### config.mk
export PLATFORM = asap7
export DESIGN_NAME = decoder_3to8_seq
export DESIGN_NICKNAME = d
export VERILOG_FILES = /design/src/rtl/decoder_pkg.sv /design/src/rtl/decoder_skid_buf.sv /design/src/rtl/decoder_3to8_seq.sv
export SDC_FILE = /design/constraint.sdc
export NUM_CORES = 1
export LEC_CHECK = 0
export ABC_CLOCK_PERIOD_IN_PS = 650
export BUFFER_PORTS_ARGS = -buffer_cell BUFx2_ASAP7_75t_R
export CELL_PAD_IN_SITES_DETAIL_PLACEMENT = 1
export CELL_PAD_IN_SITES_GLOBAL_PLACEMENT = 1
export CORE_AREA = 1.2 1.2 6.4 6.6
export CORNER = TC
export DETAILED_ROUTE_END_ITERATION = 12
export DIE_AREA = 0 0 7.6 7.8
export PLACE_DENSITY = 0.91
export SYNTH_ARGS = -nofsm -noshare
export SYNTH_HDL_FRONTEND = slang
export SYNTH_SLANG_ARGS = --single-unit
### constraint.sdc
# times in ps, capacitances in fF
create_clock -name clk -period 650 [get_ports clk]
set_input_delay 32.5 -clock clk [delete_from_list [all_inputs] [get_ports clk]]
set_output_delay 32.5 -clock clk [all_outputs]
set_load 10 [all_outputs]
### src/rtl/decoder_pkg.sv
// Shared types and helpers for the sequenced 3-to-8 decoder.
// Optional feature macro used by the decoder files: DECODER_SKID_EN.
package decoder_pkg;

  localparam int CODE_W = 3;
  localparam int OUT_W  = 8;

  typedef enum logic [1:0] {
    IDLE  = 2'd0,
    DRIVE = 2'd1,
    GAP   = 2'd2
  } state_t;

  function automatic logic [OUT_W-1:0] onehot(input logic [CODE_W-1:0] code);
    return OUT_W'(1) << code;
  endfunction

  // Wide enough to hold HOLD-1 and GAP-1; never narrower than one bit.
  function automatic int cnt_width(input int h, input int g);
    int m;
    m = (h > g) ? h : g;
    if (m < 2) m = 2;
    return $clog2(m);
  endfunction

endpackage

### src/rtl/decoder_skid_buf.sv
// Single-entry code buffer: holds one accepted code while a pulse is in flight.
// Only instantiated when DECODER_SKID_EN is defined.
module decoder_skid_buf
  import decoder_pkg::*;
(
  input  logic              clk,
  input  logic              rst,
  input  logic              push,
  input  logic [CODE_W-1:0] push_code,
  input  logic              pop,
  output logic              full,
  output logic [CODE_W-1:0] code,
  output logic              in_ready
);

  assign in_ready = ~full;

  // push is only issued while empty and pop only while full, so they never collide.
  always_ff @(posedge clk or posedge rst) begin
    if (rst) begin
      full <= 1'b0;
      code <= '0;
    end else if (push) begin
      full <= 1'b1;
      code <= push_code;
    end else if (pop) begin
      full <= 1'b0;
    end
  end

endmodule

### src/rtl/decoder_3to8_seq.sv
// Sequenced 3-to-8 decoder: holds a one-hot pulse for HOLD_CYCLES, then a GAP_CYCLES zero gap.
// Define DECODER_SKID_EN to add a one-entry code buffer that chains pulses back to back.
// Handshake: a code transfers on a rising edge where in_valid && in_ready; in_ready never looks at in_valid.
module decoder_3to8_seq
  import decoder_pkg::*;
#(
  parameter int HOLD_CYCLES = 4,
  parameter int GAP_CYCLES  = 1
) (
  input  logic              clk,
  input  logic              rst,
  input  logic              in_valid,
  input  logic [CODE_W-1:0] in_code,
  output logic              in_ready,
  output logic [OUT_W-1:0]  out,
  output logic              out_active,
  output logic              busy,
  output state_t            dbg_state
);

  localparam int CW = cnt_width(HOLD_CYCLES, GAP_CYCLES);
  localparam logic [CW-1:0] HOLD_LD = CW'(HOLD_CYCLES - 1);
  localparam logic [CW-1:0] GAP_LD  = CW'((GAP_CYCLES > 0) ? GAP_CYCLES - 1 : 0);

  state_t            state_q, state_d;
  logic [CW-1:0]     cnt_q, cnt_d;
  logic [CODE_W-1:0] code_q, code_d;
  logic              xfer;
  logic              load;
  logic              next_avail;
  logic [CODE_W-1:0] next_code;

  assign xfer      = in_valid & in_ready;
  assign dbg_state = state_q;

`ifdef DECODER_SKID_EN
  logic              buf_full;
  logic [CODE_W-1:0] buf_code;
  logic              buf_ready;
  logic              buf_push;
  logic              buf_pop;

  assign in_ready   = ~rst & buf_ready;
  // A buffered code always goes first; otherwise a fresh transfer may start a pulse directly.
  assign next_avail = buf_full | xfer;
  assign next_code  = buf_full ? buf_code : in_code;
  assign buf_pop    = load & buf_full;
  assign buf_push   = xfer & ~(load & ~buf_full);

  decoder_skid_buf u_skid (
    .clk       (clk),
    .rst       (rst),
    .push      (buf_push),
    .push_code (in_code),
    .pop       (buf_pop),
    .full      (buf_full),
    .code      (buf_code),
    .in_ready  (buf_ready)
  );
`else
  assign in_ready   = ~rst & (state_q == IDLE);
  assign next_avail = xfer;
  assign next_code  = in_code;
`endif

  always_comb begin
    state_d = state_q;
    cnt_d   = cnt_q;
    code_d  = code_q;
    load    = 1'b0;
    unique case (state_q)
      IDLE: load = next_avail;
      DRIVE: begin
        if (cnt_q != '0) begin
          cnt_d = cnt_q - CW'(1);
        end else if (GAP_CYCLES > 0) begin
          state_d = GAP;
          cnt_d   = GAP_LD;
        end else begin
          state_d = IDLE;
          load    = next_avail;
        end
      end
      GAP: begin
        if (cnt_q != '0) begin
          cnt_d = cnt_q - CW'(1);
        end else begin
          state_d = IDLE;
          load    = next_avail;
        end
      end
      default: state_d = IDLE;
    endcase
    if (load) begin
      state_d = DRIVE;
      cnt_d   = HOLD_LD;
      code_d  = next_code;
    end
  end

  // Outputs are registered from the next state so they line up with the state they describe.
  always_ff @(posedge clk or posedge rst) begin
    if (rst) begin
      state_q    <= IDLE;
      cnt_q      <= '0;
      code_q     <= '0;
      out        <= '0;
      out_active <= 1'b0;
      busy       <= 1'b0;
    end else begin
      state_q    <= state_d;
      cnt_q      <= cnt_d;
      code_q     <= code_d;
      out        <= (state_d == DRIVE) ? onehot(code_d) : '0;
      out_active <= (state_d == DRIVE);
      busy       <= (state_d != IDLE);
    end
  end

endmodule

==> results of run 1 <==
## per-layer routing
metal / routed length, um / global-route usage [%] / up-vias / share of wire [%]
M1: - / - / 300 / -
M7: 0 / 0 / - / 0
M4: 23 / 1.93 / 12 / 12
M3: 101 / 9.53 / 45 / 51
M6: 0 / 0 / 0 / 0
M5: 7 / 1.54 / 0 / 3.6
M2: 65 / 9.07 / 418 / 33
## where the power goes
part           switching [mW]  internal [mW]  leakage, nW
Sequential             0.0110         0.0389         2.55
Combinational          0.0542         0.0320         6.15
Clock                 0.00898        0.00989        0.443
Total                  0.0742         0.0808         9.14
## cell usage after synthesis (2+ instances only)
cell type                number  area [sq um]
AO21x2_ASAP7_75t_R            2         0.204
AO21x1_ASAP7_75t_R            3         0.262
AND4x1_ASAP7_75t_R            4         0.408
AND2x2_ASAP7_75t_R            2         0.175
INVx1_ASAP7_75t_R            16         0.700
BUFx6f_ASAP7_75t_R            2         0.292
INVx2_ASAP7_75t_R             3         0.175
AND3x2_ASAP7_75t_R            6         0.612
OR3x1_ASAP7_75t_R             3         0.262
OR2x2_ASAP7_75t_R             2         0.175
AND3x1_ASAP7_75t_R            3         0.262
AO31x2_ASAP7_75t_R            2         0.467
DFFASRHQNx1_ASAP7_75t_R      16          6.07
INVx4_ASAP7_75t_R             2         0.175
## worst max path at each step
stage	cells after the start	endpoint	startpoint	slack [ps]
finish	3	in_ready	out_active$_DFF_PP0_	374
global route	3	in_ready	out_active$_DFF_PP0_	368
CTS	3	in_ready	out_active$_DFF_PP0_	375
detailed placement	4	out[1]$_DFF_PP0_	out_active$_DFF_PP0_	397
global placement	4	out[1]$_DFF_PP0_	out_active$_DFF_PP0_	403
floorplan	5	out[3]$_DFF_PP0_	out_active$_DFF_PP0_	429
## state kept, by name, summed over array words and instances (netlist names)
name        flops
code_q          3
out             8
cnt_q           2
out_active      1
dbg_state       1
busy            1
## layout make-up
cell class | instances | share of cell area [%]
tap | 38 | 7.52
clock buffer | 4 | 2.67
multi-input combinational | 37 | 27.9
tie | 16 | 4.75
inverter | 21 | 7.12
sequential | 16 | 41.1
timing repair buffer | 18 | 8.90
## logic make-up (layout without fill, tap and decap cells)
logic type / count (synthesis) / count (layout)
buffers and inverters: 24 / 43
other: 1 / 16
AND/OR/NAND/NOR: 25 / 25
AO/OA/AOI/OAI: 11 / 11
XOR/XNOR: 1 / 1
flip-flops: 16 / 16
==> results.md, run 1 <==
* Run status: complete, no violations
* Normalized max-slew margin at about two thirds
* Start-to-end type of the worst setup path: reg -> out
* Non-filler instance count after layout at 150
* Via-per-instance ratio at 5.17
* Class of the tightest hold or removal check: in -> async
* Violation count after the first detailed-route iteration at 6
* DRC viols at 0
* Post-synth design cell area at around 12 sq um
* Area share of fa/ha/maj cells after synthesis at 0%
* GRT Overall Usage at under 10%
* Post-detailed-placement half-perimeter wirelength at about 170 um
* Reg-to-reg setup timing slack at around 400 ps
* Peak Freq at ~3.6 GHz
* Max Cap Violations at 0
* Top library cells by usage in the layout, fill and taps aside: 21 x BUFx2_ASAP7_75t_R, 16 x INVx1_ASAP7_75t_R, 16 x DFFASRHQNx1_ASAP7_75t_R, 16 x TIEHIx1_ASAP7_75t_R, 6 x AND3x2_ASAP7_75t_R
* Reg clk slew, reported paths at 29 ps
* Launching point of the worst reg2reg path: out_active$_DFF_PP0_
* Launching element type of the critical path: register
* Crit path arrival time at ~240 ps
* Final instance area at 14.7 sq um
* Sink Count at 16
* Standard cell core area at ~26 sq um
* Resized cells post-CTS at 0
* GP Congestion at 0.453
* Critical path peak fanout at 9
* Slew of the pin with the lowest slew margin at between 100 and 150 ps
* Clock network latency to the later pin of the worst-skew pair at about 44 ps
* Number of instances in the synthesized netlist at between 70 and 80
* Most common library cell in the layout ignoring fill and taps: BUFx2_ASAP7_75t_R
* Post-synthesis xor/xnor area fraction at under 10%
* CTS tree: done
* Fillcell total at 200
* Compound-cell area share of the yosys netlist at 12.8%
* Asr flop ratio synth at 100%
* CP endpoint kind: output pin
* Horizontal die dimension at roughly 7.6 um
* Crit path required time at just over 600 ps
* Simple-gate share of the synthesized area at between 20% and 30%
* Clock tree skew after final layout at between 4 and 5 ps
* Fin. max-slew vios at 0
* Iteration count of the initial detailed-routing pass at 2
* Area of the die at between 50 and 60 sq um
* Critical path's largest stage delay at roughly 100 ps
* Fraction of final layout cells sized beyond drive strength 1 at between 40% and 50%
* RSZ-0062 raised after global routing: no
* Total of hold buffers inserted after clock tree synthesis at 0
* Sum Neg Setup Slack at 0 ps
* Area occupied by multi-input gates at between 4 and 5 sq um
* Total congestion overflow after global routing at 0
* Rows at 19
* Hold violation count in the final report at 0
* Largest delay share family, worst path: flip-flops
* Number of antenna diodes at 0
* Clock buffer count from CTS at 3
* Pre-CTS worst setup slack at 397 ps
* Global-route wire length before repair at approximately 340 um
* Combined flip-flop and latch cell area at slightly above 6 sq um
* Dominant combinational cell family by area after synthesis: simple AND/OR/NAND/NOR gates
* Maximum ir drop on the vdd rail at about 0.0031 V
* Number of port buffers at 18
* Number of setup buffers added after CTS at 0
* Cell Pwr Density at 10,500 nW/um^2
* Placed cell area at about 14 sq um
* Syn-to-layout area delta at 26.7%
* Setup violations, final at 0
* Cells on worst reg2reg path at 4
* Number of antenna-violating nets in the routed design at 0
* Total leakage power at ~9.1 nW
* Power Total at roughly 160 uW
* Number of buffer and inverter stages on the critical path at 1
* Effective utilization at floorplan at 44.2%
* Average routed wire per standard cell at approximately 1.3 um
* CP max-delay cell: DFFASRHQNx1_ASAP7_75t_R
* Vertical extent of the die at between 7 and 8 um
* Final wirelength at 197 um
* FF+latch count, synth at 16
* # nets final at around 120
* Minimum clock period at approximately 280 ps
* Final design utilization at 56.0%
* Detailed-route via count at 775
* Clock tree root driver cell: BUFx2_ASAP7_75t_R
* Period utilization at 42.5%
* Via count of the first global-routing pass at 752
* Number of synthesis warnings at 1
* Endpoint of the lowest-slack register-to-register path: out[4]$_DFF_PP0_
* Most common flop cell mapped by yosys: DFFASRHQNx1_ASAP7_75t_R
* Maximum number of pins on one net before global-route repair at 23
* Number of placed cells counting well taps at 146
* Setup ws final at approximately 370 ps
* Io pins at 19
* Post-Route Hold Slack at approximately 5.5 ps
* Max clock buf depth at 2
* Post-synthesis cell type count at 26
* Register area share after synthesis at roughly 52%
* Worst path cell trace: AND2x4 -> AND2x2 -> BUFx2
* Mean instance size in the synthesized netlist at approximately 0.15 sq um
* Clock H-tree levels at 1
No activity file was read; power rests on OpenSTA's default activity.
==> run 2, diff against run 1 <==
--- a/config.mk
+++ b/config.mk
@@ -5,15 +5,15 @@
 export SDC_FILE = /design/constraint.sdc
 export NUM_CORES = 1
 export LEC_CHECK = 0
-export ABC_CLOCK_PERIOD_IN_PS = 650
+export ABC_CLOCK_PERIOD_IN_PS = 260
 export BUFFER_PORTS_ARGS = -buffer_cell BUFx2_ASAP7_75t_R
 export CELL_PAD_IN_SITES_DETAIL_PLACEMENT = 1
 export CELL_PAD_IN_SITES_GLOBAL_PLACEMENT = 1
-export CORE_AREA = 1.2 1.2 6.4 6.6
+export CORE_AREA = 1.2 1.2 6.6 6.8
 export CORNER = TC
 export DETAILED_ROUTE_END_ITERATION = 12
-export DIE_AREA = 0 0 7.6 7.8
-export PLACE_DENSITY = 0.91
+export DIE_AREA = 0 0 7.8 8
+export PLACE_DENSITY = 0.86
 export SYNTH_ARGS = -nofsm -noshare
 export SYNTH_HDL_FRONTEND = slang
 export SYNTH_SLANG_ARGS = --single-unit
==> constraint.sdc (replaced) <==
# times in ps, capacitances in fF
create_clock -name clk -period 260 [get_ports clk]
set_input_delay 13 -clock clk [delete_from_list [all_inputs] [get_ports clk]]
set_output_delay 13 -clock clk [all_outputs]
set_load 10 [all_outputs]
==> run 2 against run 1 <==
Sequential power is 130% higher; via count rose by 1.4%; combinational power rose to 2.7 times the previous value; die area grew 5.3%; critical endpoint is now out[5]$_DFF_PP0_; largest cell class unchanged; sequential cell count unchanged; total power increased to 2.5 times the previous value; critical path type is now reg -> reg.
==> results.md, run 2 (synthesis results as in run 1) <==
* Maximum number of pins on one net before global-route repair at 15 (was 23)
* Rows at 20 (was 19)
* Total leakage power at 9.66 nW (was 9.14 nW)
* Detailed-route via count at 786 (was 775)
* Total congestion overflow after global routing at 0 (unchanged)
* Worst path cell trace: BUFx3 -> AND2x4 -> AO31x2 -> AND4x1 -> AND3x2 (was AND2x4 -> AND2x2 -> BUFx2)
* Effective utilization at floorplan at 40.3% (was 44.2%)
* Number of port buffers at 18 (unchanged)
* Sum Neg Setup Slack at 0 ps (unchanged)
* # nets final at 124 (was 119)
* Top reg by flops: out (unchanged)
* Minimum clock period at between 200 and 250 ps
* Class of the tightest hold or removal check: in -> reg (was in -> async)
* Hold violation count in the final report at 0 (unchanged)
* Final wirelength at 209 um (was 197 um)
* Normalized max-slew margin at 80.5% (was 68.4%)
* Cell Pwr Density at 26,000 nW/um^2 (was 10,500 nW/um^2)
* CTS tree: done (unchanged)
* Critical path's largest stage delay at 59 ps (was 103 ps)
* Final instance area at 15.2 sq um (was 14.7 sq um)
* Violation count after the first detailed-route iteration at 20 (was 6)
* Top library cells by usage in the layout, fill and taps aside: 23 x BUFx2_ASAP7_75t_R, 16 x INVx1_ASAP7_75t_R, 16 x DFFASRHQNx1_ASAP7_75t_R, 16 x TIEHIx1_ASAP7_75t_R, 6 x AND3x2_ASAP7_75t_R (was 21 x BUFx2_ASAP7_75t_R, 16 x INVx1_ASAP7_75t_R, 16 x DFFASRHQNx1_ASAP7_75t_R, 16 x TIEHIx1_ASAP7_75t_R, 6 x AND3x2_ASAP7_75t_R)
* Global-route wire length before repair at 365 um (was 340 um)
* Vertical extent of the die at 8 um (was 7.80 um)
* Clock tree skew after final layout at 3.48 ps (was 4.22 ps)
* Slew of the pin with the lowest slew margin at 62.4 ps (was 101 ps)
* Period utilization at about nine tenths
* Post-detailed-placement half-perimeter wirelength at 172 um (was 170 um)
* Run status: complete, no violations (unchanged)
* Clock tree root driver cell: BUFx2_ASAP7_75t_R (unchanged)
* Clock H-tree levels at 1 (unchanged)
* Maximum ir drop on the vdd rail at 0.00786 V (was 0.00307 V)
* Resized cells post-CTS at 0 (unchanged)
* Area of the die at 62.4 sq um (was 59.3 sq um)
* Reg clk slew, reported paths at 28 ps (was 29 ps)
* GRT Overall Usage at 4.48% (was 4.52%)
* Top flop regs: out x8, code_q x3, cnt_q x2 (unchanged)
* DRC viols at 0 (unchanged)
* Number of antenna diodes at 0 (unchanged)
* CP max-delay cell: DFFASRHQNx1_ASAP7_75t_R (unchanged)
* Number of antenna-violating nets in the routed design at 0 (unchanged)
* Most common library cell in the layout ignoring fill and taps: BUFx2_ASAP7_75t_R (unchanged)
* Clock network latency to the later pin of the worst-skew pair at 43 ps (was 44 ps)
* Horizontal die dimension at 7.80 um (was 7.60 um)
* Pre-CTS worst setup slack at 27.7 ps (was 397 ps)
* Io pins at 19 (unchanged)
* Flip-flop count of the largest register, all copies and words added at 8 (unchanged)
* Standard cell core area at 28.9 sq um (was 26.3 sq um)
* Iteration count of the initial detailed-routing pass at 2 (unchanged)
* Launching element type of the critical path: register (unchanged)
* Start-to-end type of the worst setup path: reg -> reg (was reg -> out)
* Clock buffer count from CTS at 3 (unchanged)
* Sink Count at 16 (unchanged)
* Max Cap Violations at 0 (unchanged)
* Critical path peak fanout at 9 (unchanged)
* Setup ws final at 21.6 ps (was 374 ps)
* Placed cell area at 14.7 sq um (was 14.3 sq um)
* Peak Freq at about 4.2 GHz
* Syn-to-layout area delta at 30.7% (was 26.7%)
* RSZ-0062 raised after global routing: no (unchanged)
* Via-per-instance ratio at 5.01 (was 5.17)
* Via count of the first global-routing pass at 828 (was 752)
* CP endpoint kind: register (was output pin)
* Crit path required time at 287 ps (was 618 ps)
* Average routed wire per standard cell at 1.33 um (was 1.31 um)
* Setup violations, final at 0 (unchanged)
* Power Total at 395 uW (was 155 uW)
* Crit path arrival time at 265 ps (was 244 ps)
* Max clock buf depth at 2 (unchanged)
* GP Congestion at 0.451 (was 0.453)
* Fin. max-slew vios at 0 (unchanged)
* Fraction of final layout cells sized beyond drive strength 1 at 42.7% (was 40.2%)
==> run 2: cell types whose count changed in the layout (fill, tap and decap cells not counted), sizes merged <==
cell  change
BUF       +5
==> run 2: path summary, 6_finish.rpt <==
check                           depth (start not counted)                  from  slack [ps]                  end
min in group asynchronous                               4                   rst           8  code_q[1]$_DFF_PP0_
max in group asynchronous                               5                   rst         194     out[4]$_DFF_PP0_
worst min-delay path                                    4            in_code[1]           6  code_q[1]$_DFF_PP0_
worst max register to register                          5  out_active$_DFF_PP0_          22     out[5]$_DFF_PP0_
worst min register to register                          2   code_q[2]$_DFF_PP0_          77  code_q[2]$_DFF_PP0_
worst max-delay path                                    5  out_active$_DFF_PP0_          22     out[5]$_DFF_PP0_
==> run 2: timing repair <==
item                                   4_1_cts  5_1_grt
setup buffers                                0        0
hold buffers                                 2        0
endpoints found under the hold margin        3        0
==> run 2: critical path, delay by kind of cell, from the launching register on <==
family | cells | cell delay (ps)
buffers and inverters | 1 | 32
DFF | 1 | 59
AOI/OAI and AO/OA | 1 | 27
and+or+nand+nor | 3 | 103
==> run 2: cell type report <==
class / instances / area, sq um
clock buffer: 4 / 0.394
fill: 224 / 13.7
inverter: 21 / 1.05
multi-input combinational: 37 / 4.11
sequential: 16 / 6.07
tap: 40 / 1.17
tie: 16 / 0.700
timing repair buffer: 23 / 1.72
==> run 2: routing by layer <==
| layer | track usage (%) | up-vias | wire length [um] |
|---|---|---|---|
| M2 | 8.72 | 414 | 74 |
| M4 | 1.68 | 13 | 18 |
| M1 | - | 310 | - |
| M6 | 0 | 0 | 0 |
| M5 | 2.02 | 0 | 10 |
| M7 | 0 | - | 0 |
| M3 | 9.44 | 49 | 106 |
==> run 2: stage by stage <==
stage	hold WS [ps]	cells	utilization, %
final	5.59	157	52.7
after global routing	5.44	157	52.7
after CTS	4.65	157	52.7
after detailed placement	25.9	151	50.8
after global placement	26.2	151	50.8
after floorplan	13.4	93	-
==> run 2: where the power goes <==
| part | switching (mW) | leakage [nW] | internal [mW] |
|---|---|---|---|
| clock | 0.0224 | 0.443 | 0.0247 |
| sequential | 0.0169 | 2.55 | 0.0973 |
| combinational | 0.149 | 6.67 | 0.0851 |
==> run 3, diff against run 2 <==
--- a/config.mk
+++ b/config.mk
@@ -9,11 +9,12 @@
 export BUFFER_PORTS_ARGS = -buffer_cell BUFx2_ASAP7_75t_R
 export CELL_PAD_IN_SITES_DETAIL_PLACEMENT = 1
 export CELL_PAD_IN_SITES_GLOBAL_PLACEMENT = 1
-export CORE_AREA = 1.2 1.2 6.6 6.8
+export CORE_AREA = 1.2 1.2 6.5 6.7
 export CORNER = TC
+export CTS_BUF_LIST = BUFx2_ASAP7_75t_R
 export DETAILED_ROUTE_END_ITERATION = 12
-export DIE_AREA = 0 0 7.8 8
-export PLACE_DENSITY = 0.86
+export DIE_AREA = 0 0 7.7 7.9
+export PLACE_DENSITY = 0.88
 export SYNTH_ARGS = -nofsm -noshare
 export SYNTH_HDL_FRONTEND = slang
 export SYNTH_SLANG_ARGS = --single-unit
==> run 3 against run 2 <==
Count of clock-buffer cells in the layout is 1 lower; hold slack better by 1.9 ps; total power is 2.6% lower; clock power is 23% lower; largest power group unchanged; utilization is 3.3 points higher; largest cell class unchanged.
==> results.md, run 3 (synthesis results as in run 1) <==
* Number of antenna-violating nets in the routed design at 0 (unchanged)
* Crit path arrival time at 229 ps (was 265 ps)
* CP endpoint kind: output pin (was register)
* Horizontal die dimension at 7.70 um (was 7.80 um)
* Period utilization at 92.9% (was 91.7%)
* Post-detailed-placement half-perimeter wirelength at 184 um (was 172 um)
* Run status: complete, no violations (unchanged)
* Number of port buffers at 18 (unchanged)
* Peak Freq at 4.14 GHz (was 4.19 GHz)
* Final wirelength at 219 um (was 209 um)
* Vertical extent of the die at 7.90 um (was 8 um)
* Worst hold start: in_code[1] (unchanged)
* Cells on worst reg2reg path at 4 (was 5)
* Hold violation count in the final report at 0 (unchanged)
* Slew of the pin with the lowest slew margin at 76.8 ps (was 62.4 ps)
* Number of placed cells counting well taps at 149 (was 151)
* Most common library cell in the layout ignoring fill and taps: BUFx2_ASAP7_75t_R (unchanged)
* Area of the die at 60.8 sq um (was 62.4 sq um)
* Clock H-tree levels at 1 (unchanged)
* Number of setup buffers added after CTS at 0 (unchanged)
* Iteration count of the initial detailed-routing pass at 2 (unchanged)
* Sink Count at 16 (unchanged)
* Total congestion overflow after global routing at 0 (unchanged)
* Detailed-route via count at 773 (was 786)
* Flip-flop count of the largest register, all copies and words added at 8 (unchanged)
* CTS tree: done (unchanged)
* Max clock buf depth at 2 (unchanged)
* Number of antenna diodes at 0 (unchanged)
* Crit path required time at 247 ps (was 287 ps)
* Class of the tightest hold or removal check: in -> reg (unchanged)
* Normalized max-slew margin at 76.0% (was 80.5%)
* Via count of the first global-routing pass at 818 (was 828)
* Top flop regs: out x8, code_q x3, cnt_q x2 (unchanged)
* Global-route wire length before repair at 384 um (was 365 um)
* RSZ-0062 raised after global routing: no (unchanged)
* Hold Path Depth at 4 (unchanged)
* Pre-CTS worst setup slack at 20.2 ps (was 27.7 ps)
* Wire length the detailed router placed on M2 at 75 um (was 74 um)
* Worst Hold Endpoint: code_q[1]$_DFF_PP0_ (unchanged)
* Setup ws final at 18.4 ps (was 21.6 ps)
* Violation count after the first detailed-route iteration at 7 (was 20)
* Reg clk slew, reported paths at 27 ps (was 28 ps)
* Clock buffer count from CTS at 3 (unchanged)
* Fin. max-slew vios at 0 (unchanged)
* Syn-to-layout area delta at 29.2% (was 30.7%)
* Maximum number of pins on one net before global-route repair at 15 (unchanged)
* Io pins at 19 (unchanged)
* GP Congestion at 0.463 (was 0.451)
* Endpoint of the lowest-slack register-to-register path: out[4]$_DFF_PP0_ (was out[5]$_DFF_PP0_)
* Placed cell area at 14.6 sq um (was 14.7 sq um)
* DRC viols at 0 (unchanged)
* Maximum ir drop on the vdd rail at 0.00776 V (was 0.00786 V)
* Rows at 19 (was 20)
* Minimum clock period at 242 ps (was 238 ps)
* Routed wl M3 at 114 um (was 106 um)
* Launching element type of the critical path: register (unchanged)
* Clock tree root driver cell: BUFx2_ASAP7_75t_R (unchanged)
* Fraction of final layout cells sized beyond drive strength 1 at 42.7% (unchanged)
* Sum Neg Setup Slack at 0 ps (unchanged)
* Launching point of the worst reg2reg path: out_active$_DFF_PP0_ (unchanged)
* Routed wire length on M4 at 16 um (was 18 um)
* Clock network latency to the later pin of the worst-skew pair at 45 ps (was 43 ps)
* Non-filler instance count after layout at 155 (was 157)
* Cell Pwr Density at 25,600 nW/um^2 (was 26,000 nW/um^2)
* Top library cells by usage in the layout, fill and taps aside: 23 x BUFx2_ASAP7_75t_R, 16 x INVx1_ASAP7_75t_R, 16 x DFFASRHQNx1_ASAP7_75t_R, 16 x TIEHIx1_ASAP7_75t_R, 6 x AND3x2_ASAP7_75t_R (unchanged)
* Average routed wire per standard cell at 1.41 um (was 1.33 um)
* Effective utilization at floorplan at 43.3% (was 40.3%)
* Top reg by flops: out (unchanged)
* Via-per-instance ratio at 4.99 (was 5.01)
* Reg-to-reg setup timing slack at 19 ps (was 22 ps)
* Final instance area at 15.0 sq um (was 15.2 sq um)
* Max Cap Violations at 0 (unchanged)
* Total leakage power at 9.47 nW (was 9.66 nW)
* Standard cell core area at 26.9 sq um (was 28.9 sq um)
* Start-to-end type of the worst setup path: reg -> out (was reg -> reg)
* GRT Overall Usage at 5.17% (was 4.48%)
* Setup violations, final at 0 (unchanged)
* Clock tree skew after final layout at 5.06 ps (was 3.48 ps)
* # nets final at 124 (unchanged)
* Critical path peak fanout at 6 (was 9)
## run 3: cell types whose count changed in the layout (fill, tap and decap cells not counted)
| cell | delta |
|---|---|
| BUFx8_ASAP7_75t_R | -1 |
| INVx2_ASAP7_75t_R | +1 |
## run 3: metal layers
| metal | GRT usage (%) | up-vias | share of wire (%) |
|---|---|---|---|
| M1 | - | 310 | - |
| M5 | 2.46 | 0 | 5.5 |
| M4 | 1.78 | 13 | 7.3 |
| M3 | 11.3 | 34 | 52 |
| M6 | 0 | 0 | 0 |
| M7 | 0 | - | 0 |
| M2 | 9.62 | 416 | 34 |
## run 3: worst max-delay path, cell delays in order (launching register included)
cell	delay, ps
DFFASRHQNx1_ASAP7_75t_R	92
AND2x4_ASAP7_75t_R	36
AND2x2_ASAP7_75t_R	20
BUFx2_ASAP7_75t_R	35
## run 3: how the worst max path moves through the flow
stage,startpoint,end,cells after the start
2_1_floorplan,out_active$_DFF_PP0_,out[3]$_DFF_PP0_,5
6_report,out_active$_DFF_PP0_,in_ready,3
3_5_place_dp,out_active$_DFF_PP0_,out[4]$_DFF_PP0_,4
5_1_grt,out_active$_DFF_PP0_,in_ready,3
3_3_place_gp,out_active$_DFF_PP0_,out[7]$_DFF_PP0_,5
4_1_cts,out_active$_DFF_PP0_,in_ready,3
## run 3: through the flow
step	hold WS, ps	util (%)	power, mW
2_1_floorplan	13.4	-	0.319
5_1_grt	5.50	55.9	0.402
6_report	7.50	55.9	0.385
4_1_cts	6.50	55.9	0.386
3_5_place_dp	25.7	54.4	0.350
3_3_place_gp	25.0	54.4	0.345
## run 3: cell type report
type                       count  area (sq um)
tap                           38          1.11
timing repair buffer          23          1.72
multi-input combinational     37          4.11
inverter                      21          1.05
tie                           16         0.700
clock buffer                   3         0.219
clock inverter                 1        0.0583
sequential                    16          6.07
fill                         203          11.8
## run 3: what timing repair did
item                      CTS  global route
hold endpoints to repair    3             0
gates resized for setup     0             0
hold buffers                2             0
## run 3: where the power goes
part	leakage (nW)	total (mW)	internal, mW	switching [mW]
clock	0.256	0.0364	0.0129	0.0235
sequential	2.55	0.119	0.0973	0.0216
combinational	6.67	0.230	0.0852	0.144
